File: src/rtl/fabric2_sarbiter.sv
// Two-master to one-slave OCP arbiter: round-robin grant held from command
// issue until the slave response completes, with a response watchdog.

`ifndef ADDR_WIDTH
`define ADDR_WIDTH 32
`endif
`ifndef DATA_WIDTH
`define DATA_WIDTH 32
`endif
`ifndef BEN_WIDTH
`define BEN_WIDTH 4
`endif

// state     | meaning
// ST_IDLE   | no grant; arbitrate between pending master requests
// ST_CMD    | granted command presented to slave, waiting for SCmdAccept
// ST_WAIT   | command accepted, waiting for slave response (watchdog runs)
module fabric2_sarbiter #(
  parameter int RESP_TIMEOUT = 255,
  parameter int CNT_WIDTH    = 8
) (
  input  logic                     clk,
  input  logic                     rst,
  input  logic [`ADDR_WIDTH-1:0]   i_M0_MAddr,
  input  logic [2:0]               i_M0_MCmd,
  input  logic [`DATA_WIDTH-1:0]   i_M0_MData,
  input  logic [`BEN_WIDTH-1:0]    i_M0_MByteEn,
  output logic                     o_M0_SCmdAccept,
  output logic [`DATA_WIDTH-1:0]   o_M0_SData,
  output logic [1:0]               o_M0_SResp,
  input  logic [`ADDR_WIDTH-1:0]   i_M1_MAddr,
  input  logic [2:0]               i_M1_MCmd,
  input  logic [`DATA_WIDTH-1:0]   i_M1_MData,
  input  logic [`BEN_WIDTH-1:0]    i_M1_MByteEn,
  output logic                     o_M1_SCmdAccept,
  output logic [`DATA_WIDTH-1:0]   o_M1_SData,
  output logic [1:0]               o_M1_SResp,
  output logic [`ADDR_WIDTH-1:0]   o_S_MAddr,
  output logic [2:0]               o_S_MCmd,
  output logic [`DATA_WIDTH-1:0]   o_S_MData,
  output logic [`BEN_WIDTH-1:0]    o_S_MByteEn,
  input  logic                     i_S_SCmdAccept,
  input  logic [`DATA_WIDTH-1:0]   i_S_SData,
  input  logic [1:0]               i_S_SResp,
  output logic                     o_busy
);

  localparam logic [2:0] CMD_IDLE  = 3'b000;
  localparam logic [1:0] RESP_NULL = 2'b00;
  localparam logic [1:0] RESP_ERR  = 2'b11;
  localparam logic [CNT_WIDTH-1:0] TO_LAST = CNT_WIDTH'(RESP_TIMEOUT - 1);

  typedef enum logic [1:0] {ST_IDLE, ST_CMD, ST_WAIT} state_t;

  state_t               state, state_n;
  logic                 gnt, gnt_n, last, last_n;
  logic [CNT_WIDTH-1:0] cnt, cnt_n;

  logic [`ADDR_WIDTH-1:0] g_addr;
  logic [2:0]             g_cmd;
  logic [`DATA_WIDTH-1:0] g_data;
  logic [`BEN_WIDTH-1:0]  g_ben;
  logic                   req0, req1, slv_resp, timeout_hit;

  assign g_addr = gnt ? i_M1_MAddr   : i_M0_MAddr;
  assign g_cmd  = gnt ? i_M1_MCmd    : i_M0_MCmd;
  assign g_data = gnt ? i_M1_MData   : i_M0_MData;
  assign g_ben  = gnt ? i_M1_MByteEn : i_M0_MByteEn;

  assign req0        = (i_M0_MCmd != CMD_IDLE);
  assign req1        = (i_M1_MCmd != CMD_IDLE);
  assign slv_resp    = (i_S_SResp != RESP_NULL);
  assign timeout_hit = (RESP_TIMEOUT != 0) && (cnt == TO_LAST);
  assign o_busy      = (state != ST_IDLE);

  always_ff @(posedge clk or posedge rst) begin
    if (rst) begin
      state <= ST_IDLE;
      gnt   <= 1'b0;
      last  <= 1'b1;
      cnt   <= '0;
    end else begin
      state <= state_n;
      gnt   <= gnt_n;
      last  <= last_n;
      cnt   <= cnt_n;
    end
  end

  always_comb begin
    state_n = state;
    gnt_n   = gnt;
    last_n  = last;
    cnt_n   = cnt;
    case (state)
      ST_IDLE: begin
        if (req0 || req1) begin
          gnt_n   = (req0 && req1) ? ~last : req1;
          state_n = ST_CMD;
        end
      end
      ST_CMD: begin
        // a master withdrawing its command before accept is abandoned silently
        if (g_cmd == CMD_IDLE) begin
          state_n = ST_IDLE;
        end else if (i_S_SCmdAccept) begin
          cnt_n = '0;
          if (slv_resp) begin
            last_n  = gnt;
            state_n = ST_IDLE;
          end else begin
            state_n = ST_WAIT;
          end
        end
      end
      ST_WAIT: begin
        if (slv_resp || timeout_hit) begin
          last_n  = gnt;
          state_n = ST_IDLE;
        end else begin
          cnt_n = cnt + 1'b1;
        end
      end
      default: state_n = ST_IDLE;
    endcase
  end

  logic                   acc_fwd;
  logic [1:0]             resp_fwd;
  logic [`DATA_WIDTH-1:0] data_fwd;

  always_comb begin
    o_S_MAddr   = '0;
    o_S_MCmd    = CMD_IDLE;
    o_S_MData   = '0;
    o_S_MByteEn = '0;
    acc_fwd     = 1'b0;
    resp_fwd    = RESP_NULL;
    data_fwd    = '0;
    case (state)
      ST_CMD: begin
        o_S_MAddr   = g_addr;
        o_S_MCmd    = g_cmd;
        o_S_MData   = g_data;
        o_S_MByteEn = g_ben;
        acc_fwd     = i_S_SCmdAccept;
        if (i_S_SCmdAccept && slv_resp) begin
          resp_fwd = i_S_SResp;
          data_fwd = i_S_SData;
        end
      end
      ST_WAIT: begin
        if (slv_resp) begin
          resp_fwd = i_S_SResp;
          data_fwd = i_S_SData;
        end else if (timeout_hit) begin
          resp_fwd = RESP_ERR;
        end
      end
      default: ;
    endcase
    o_M0_SCmdAccept = acc_fwd  & ~gnt;
    o_M0_SResp      = gnt ? RESP_NULL : resp_fwd;
    o_M0_SData      = gnt ? '0 : data_fwd;
    o_M1_SCmdAccept = acc_fwd  & gnt;
    o_M1_SResp      = gnt ? resp_fwd : RESP_NULL;
    o_M1_SData      = gnt ? data_fwd : '0;
  end

endmodule

File: config.mk
export PLATFORM = asap7
export DESIGN_NAME = fabric2_sarbiter
export DESIGN_NICKNAME = d
export VERILOG_FILES = /design/src/rtl/fabric2_sarbiter.sv
export SDC_FILE = /design/constraint.sdc
export NUM_CORES = 1
export LEC_CHECK = 0
export BUFFER_PORTS_ARGS = -buffer_cell BUFx2_ASAP7_75t_R
export CAP_MARGIN = 10
export CORE_MARGIN = 0.5
export CORE_UTILIZATION = 43
export CORNER = BC
export CTS_CLUSTER_SIZE = 10
export DETAILED_ROUTE_END_ITERATION = 12
export PLACE_DENSITY_LB_ADDON = 0.15
export RECOVER_POWER = 25
export SYNTH_ARGS = -nofsm -noshare
export SYNTH_HDL_FRONTEND = slang
export SYNTH_SLANG_ARGS = --single-unit
File: constraint.sdc
# times in ps, capacitances in fF
create_clock -name clk -period 410 [get_ports clk]
set_clock_uncertainty 5 [all_clocks]
set_input_delay 102.5 -clock clk [delete_from_list [all_inputs] [get_ports clk]]
set_output_delay 102.5 -clock clk [all_outputs]
set_load 0.5 [all_outputs]
==> run summary, run 1 <==
dpl hpwl = 1320 um
H-tree Lvls = 1
vias in the first global route = 5038
Largest stage delay, worst path = 66 ps
die area = 118 um^2
Max Slew Vio Count = 0
register bit total from synthesis = 12
number of antenna diodes = 0
crit share post-route = 92.9%
Async S/R FF share, synth = 100%
hold path cells = 1
row count = 36
TNS Setup = 0 ps
area grow syn2layout = 55.8%
Setup CP Type = reg -> out
final setup vio count = 0
Power Density = 13300 nW/um^2
Slew Limit Headroom = 41.8%
Post-route DRC = 0
DR WL/cell = 1.94 um
Layout fillers = 589
Top FF cell, synth = DFFASRHQNx1
Critical Path Most Common Cell = BUFx2
CP arrival = 274 ps
Clock Latency Late Sink = 30 ps
peak supply drop = 0.00536 V
worst slew pin tran = 186 ps
crit start category = flop
Power, Total = 868 uW
first-pass GRT wire length = 2410 um
Leak Pwr = 0.0455 uW
Max-Cap Viols = 0
clock root buffer = BUFx2
Routed Antenna Nets = 0
clock transition at the registers of the reported paths = 17 ps
DR WL M3 = 682 um
Nets = 914
CTS buffer count = 3
Boundary Pins = 321
Die X = 10.9 um
cell family with most CP delay = buffers and inverters
1st-pass router iterations = 4
total number of vias = 5191
synthesized instance count = 434
critical path depth in cells = 5
Initial DRC Count = 207
Buf+Inv Stages, Crit Path = 3
most frequent cells in the layout = 324 x BUFx2, 213 x AND2x2, 77 x AO21x1, 17 x INVx1
CTS-repair resized insts = 0
Worst Hold Class = reg -> reg
largest net degree at the start of global routing = 80
gr ovfl total = 0
critical path required time = 303 ps
slowest CP cell = BUFx2
run status = finished, final reports clean
Core Area = 95.5 um^2
RSZ-0062 raised after global routing = false
critical-path cell list = INVx1 > BUFx2 > AO21x1 > AND2x2 > BUFx2
commonest non-fill, non-tap cell in the layout = BUFx2
syn avg cell area = 0.0966 um^2
cts hold-fix bufs = 0
Die Span Y = 10.9 um
WHS = 43.9 ps
WL M4 = 281 um
critical path peak fanout = 64
Starting Density = 43.9%
CTS sink cnt = 12
Port Buffers = 320
synth unique cells = 32
vias per std cell = 6.45
ratio of cells with drive above 1 in the final layout = 76.5%
GP Congestion = 0.597
final wirelength = 1570 um
minimum clock period after layout = 381 ps
Synth Cell Area = 41.9 um^2
post-CTS setup buffers = 0
critical path endpoint category = output port
Hold Vio Cnt, Final = 0
f_max = 2620 MHz
Total GRT Usage = 15.5%
clk buf depth = 2
Synth Warn # = 1
register area = 4.55 um^2
M2 Wirelength = 477 um
Register-to-Register Path Depth = 4
TritonCTS clock tree = built
multi-input logic area = 33.4 um^2
post-synthesis sequential area ratio = 10.8%
state kept, by name (all words and copies together), names as in the netlist:
name   cells
cnt        8
state      2
last       1
gnt        1
worst register-to-register path, stage by stage, from the launching register on:
cell and delay, ps:
DFFASRHQNx1 65, OR3x1 31, OR5x1 55, AO32x1 42, OAI21x1 12
kinds of logic after synthesis:
kind of cell | Yosys count | synth area share, %
other | 1 | 0.104
buffers and inverters | 56 | 9.32
AO/OA/AOI/OAI | 106 | 24.5
AND/OR/NAND/NOR | 259 | 55.2
flip-flops | 12 | 10.8
synthesized netlist by cell type, types with 3 or more instances:
cell         number  area share (%)
AO32x1            8             2.2
OR2x2             3            0.63
OR3x1             7             1.5
OA211x2           3            0.83
NAND2x1           4            0.83
AND4x1            3            0.73
INVx1            17             1.8
AO21x1           77              16
BUFx2            33             5.7
OR5x1             3            0.83
BUFx6f            4             1.4
AND2x2          213              44
AND5x1            4             1.1
OA21x2            8             1.9
DFFASRHQNx1      12              11
AND3x1            8             1.7
NOR2x1            8             1.7
stage by stage:
step                utilization (%)  instances  setup slack [ps]  area [um^2]
floorplan                         -        445               102         42.4
global placement               68.2        802              47.4         65.2
CTS                            68.4        805              43.7         65.4
detailed placement             68.2        802              44.0         65.2
finish                         68.4        805              29.0         65.3
global route                   68.4        805              28.4         65.3
worst paths after layout:
check / start / endpoint / slack (ps)
hold / removal: cnt[6] / cnt[6] / 44
setup / recovery: gnt / o_S_MAddr[6] / 29
hold reg to reg: cnt[6] / cnt[6] / 44
setup reg to reg: cnt[1] / cnt[6] / 185
max in group asynchronous: rst / last / 283
min in group asynchronous: rst / state[0] / 82
cell type report:
class / instances / area share (%)
Inverter: 17 / 1.14
Sequential cell: 12 / 6.96
Clock buffer: 3 / 0.335
Tie cell: 12 / 0.803
Tap cell: 72 / 3.21
Timing Repair Buffer: 324 / 36.4
Multi-Input combinational cell: 365 / 51.2
per-layer routing:
| layer | vias up | share of wire, % | GRT usage, % |
|---|---|---|---|
| M3 | 512 | 44 | 29.3 |
| M2 | 2479 | 30 | 30.8 |
| M1 | 2018 | - | - |
| M5 | 4 | 7.9 | 6.42 |
| M7 | - | 0 | 0 |
| M4 | 178 | 18 | 9.48 |
| M6 | 0 | 0 | 0 |
power breakdown:
part	total, uW	switching (uW)	internal, uW
combinational	796	325	472
sequential	47.0	7.20	39.8
clock	24.1	14.2	9.91
total	868	346	522
No activity file was read; power rests on OpenSTA's default activity.
==> run 2, diff against run 1 <==
Settings changed: CORE_MARGIN 0.5 to 3.
==> run summary, run 2 (synthesis results as in run 1) <==
Die X = 15.9 um (was 10.9 um)
Leak Pwr = 0.0456 uW (was 0.0455 uW)
WHS = 43.7 ps (was 43.9 ps)
Boundary Pins = 321 (unchanged)
critical-path cell list = INVx1 > AND2x2 > OA211x2 > AND2x2 > BUFx2 (was INVx1 > BUFx2 > AO21x1 > AND2x2 > BUFx2)
Critical Path Most Common Cell = AND2x2 (was BUFx2)
Power Density = 13700 nW/um^2 (was 13300 nW/um^2)
1st-pass router iterations = 4 (unchanged)
gr ovfl total = 0 (unchanged)
ratio of cells with drive above 1 in the final layout = 76.7% (was 76.5%)
TNS Setup = 0 ps (unchanged)
Max-Cap Viols = 0 (unchanged)
Total GRT Usage = 10.8% (was 15.5%)
Routed Antenna Nets = 0 (unchanged)
vias per std cell = 6.54 (was 6.45)
Worst Hold Class = reg -> reg (unchanged)
max reg flops = 8 (unchanged)
CTS sink cnt = 12 (unchanged)
total number of vias = 5262 (was 5191)
Max Slew Vio Count = 0 (unchanged)
final wirelength = 2450 um (was 1570 um)
cts hold-fix bufs = 0 (unchanged)
DR WL/cell = 3.04 um (was 1.94 um)
vias in the first global route = 4649 (was 5038)
Port Buffers = 320 (unchanged)
Clock Latency Late Sink = 30 ps (about the same)
TritonCTS clock tree = built (unchanged)
commonest non-fill, non-tap cell in the layout = BUFx2 (unchanged)
die area = 252 um^2 (was 118 um^2)
largest net degree at the start of global routing = 77 (was 80)
first-pass GRT wire length = 3230 um (was 2410 um)
largest reg by FF count = cnt (unchanged)
area grow syn2layout = 56.0% (was 55.8%)
Slew Limit Headroom = 30.6% (was 41.8%)
CTS-repair resized insts = 0 (unchanged)
M2 Wirelength = 594 um (was 477 um)
DR WL M3 = 893 um (was 682 um)
Post-route DRC = 0 (unchanged)
crit share post-route = 89.8% (was 92.9%)
Core Area = 92.9 um^2 (was 95.5 um^2)
critical path endpoint category = output port (unchanged)
clock root buffer = BUFx2 (unchanged)
Top Registers = cnt (8), state (2) (unchanged)
run status = finished, final reports clean (unchanged)
CP arrival = 261 ps (was 274 ps)
slowest CP cell = DFFASRHQNx1 (was BUFx2)
worst slew pin tran = 222 ps (was 186 ps)
CTS buffer count = 3 (unchanged)
clock transition at the registers of the reported paths = 15 ps (was 17 ps)
critical path required time = 303 ps (about the same)
H-tree Lvls = 1 (unchanged)
RSZ-0062 raised after global routing = false (unchanged)
Nets = 916 (was 914)
Layout fillers = 562 (was 589)
GP Congestion = 0.563 (was 0.597)
post-CTS setup buffers = 0 (unchanged)
critical path peak fanout = 32 (was 64)
f_max = 2720 MHz (was 2620 MHz)
most frequent cells in the layout = 325 x BUFx2, 213 x AND2x2, 77 x AO21x1, 16 x INVx1 (was 324 x BUFx2, 213 x AND2x2, 77 x AO21x1, 17 x INVx1)
row count = 35 (was 36)
Starting Density = 45.1% (was 43.9%)
Initial DRC Count = 111 (was 207)
clk buf depth = 2 (unchanged)
crit start category = flop (unchanged)
Die Span Y = 15.9 um (was 10.9 um)
number of antenna diodes = 0 (unchanged)
Largest stage delay, worst path = 65 ps (was 66 ps)
dpl hpwl = 2210 um (was 1320 um)
Setup CP Type = reg -> out (unchanged)
WL M4 = 632 um (was 281 um)
peak supply drop = 0.00468 V (was 0.00536 V)
final setup vio count = 0 (unchanged)
minimum clock period after layout = 368 ps (was 381 ps)
Hold Vio Cnt, Final = 0 (unchanged)
## run 2: cell count changes in the layout (fill, tap and decap cells not counted)
cell    delta
BUFx2      +1
INVx1      -1
BUFx3      +2
INVx2      +1
BUFx6f     -1
## run 2: final cells by class
| class | instances | area (um^2) | area share (%) |
|---|---|---|---|
| tie cells | 12 | 0.525 | 0.802 |
| flip-flops and latches | 12 | 4.55 | 6.95 |
| multi-input cells | 365 | 33.4 | 51.1 |
| inverters | 17 | 0.758 | 1.16 |
| repair buffers | 326 | 23.9 | 36.5 |
| well taps | 70 | 2.04 | 3.12 |
| clock buffers | 3 | 0.219 | 0.334 |
## run 2: worst max-delay path: cells and delay by family, from the launching register on
| family | cells | cell delay [ps] |
|---|---|---|
| AOI/OAI and AO/OA | 1 | 51 |
| buffers and inverters | 2 | 50 |
| DFF | 1 | 65 |
| and+or+nand+nor | 2 | 60 |
## run 2: final timing paths
kind / slack (ps) / cells after the start / start / endpoint
max: 42 / 5 / state[1] / o_M1_SData[5]
min: 44 / 1 / cnt[6] / cnt[6]
max reg2reg: 130 / 5 / gnt / last
min reg2reg: 44 / 1 / cnt[6] / cnt[6]
max in group asynchronous: 282 / 2 / rst / last
min in group asynchronous: 82 / 2 / rst / cnt[0]
## run 2: power breakdown
| group | internal, uW | leakage (uW) | switching [uW] | total, uW |
|---|---|---|---|---|
| combinational | 484 | 0.0442 | 338 | 822 |
| sequential | 39.9 | 0.00126 | 8.51 | 48.4 |
| clock | 9.89 | 0.000130 | 13.7 | 23.6 |
| total | 534 | 0.0456 | 360 | 894 |
## run 2: per-layer routing
metal / track usage, % / part of all wire (%) / up-vias
M2: 16.4 / 24 / 2521
M4: 12.1 / 26 / 173
M6: 0 / 0 / 2
M3: 18.2 / 36 / 540
M1: - / - / 2022
M5: 7.71 / 13 / 4
M7: 0 / 0 / -
## run 2: stage by stage
stage / utilization, % / total power, uW / area, um^2 / instances / setup WS, ps
2_1_floorplan: - / 604 / 42.4 / 445 / 102
3_3_place_gp: 70.2 / 863 / 65.2 / 802 / 67.6
3_5_place_dp: 70.2 / 869 / 65.2 / 802 / 65.4
4_1_cts: 70.5 / 893 / 65.4 / 805 / 43.5
5_1_grt: 70.4 / 938 / 65.4 / 805 / 30.6
6_report: 70.4 / 894 / 65.4 / 805 / 42.0
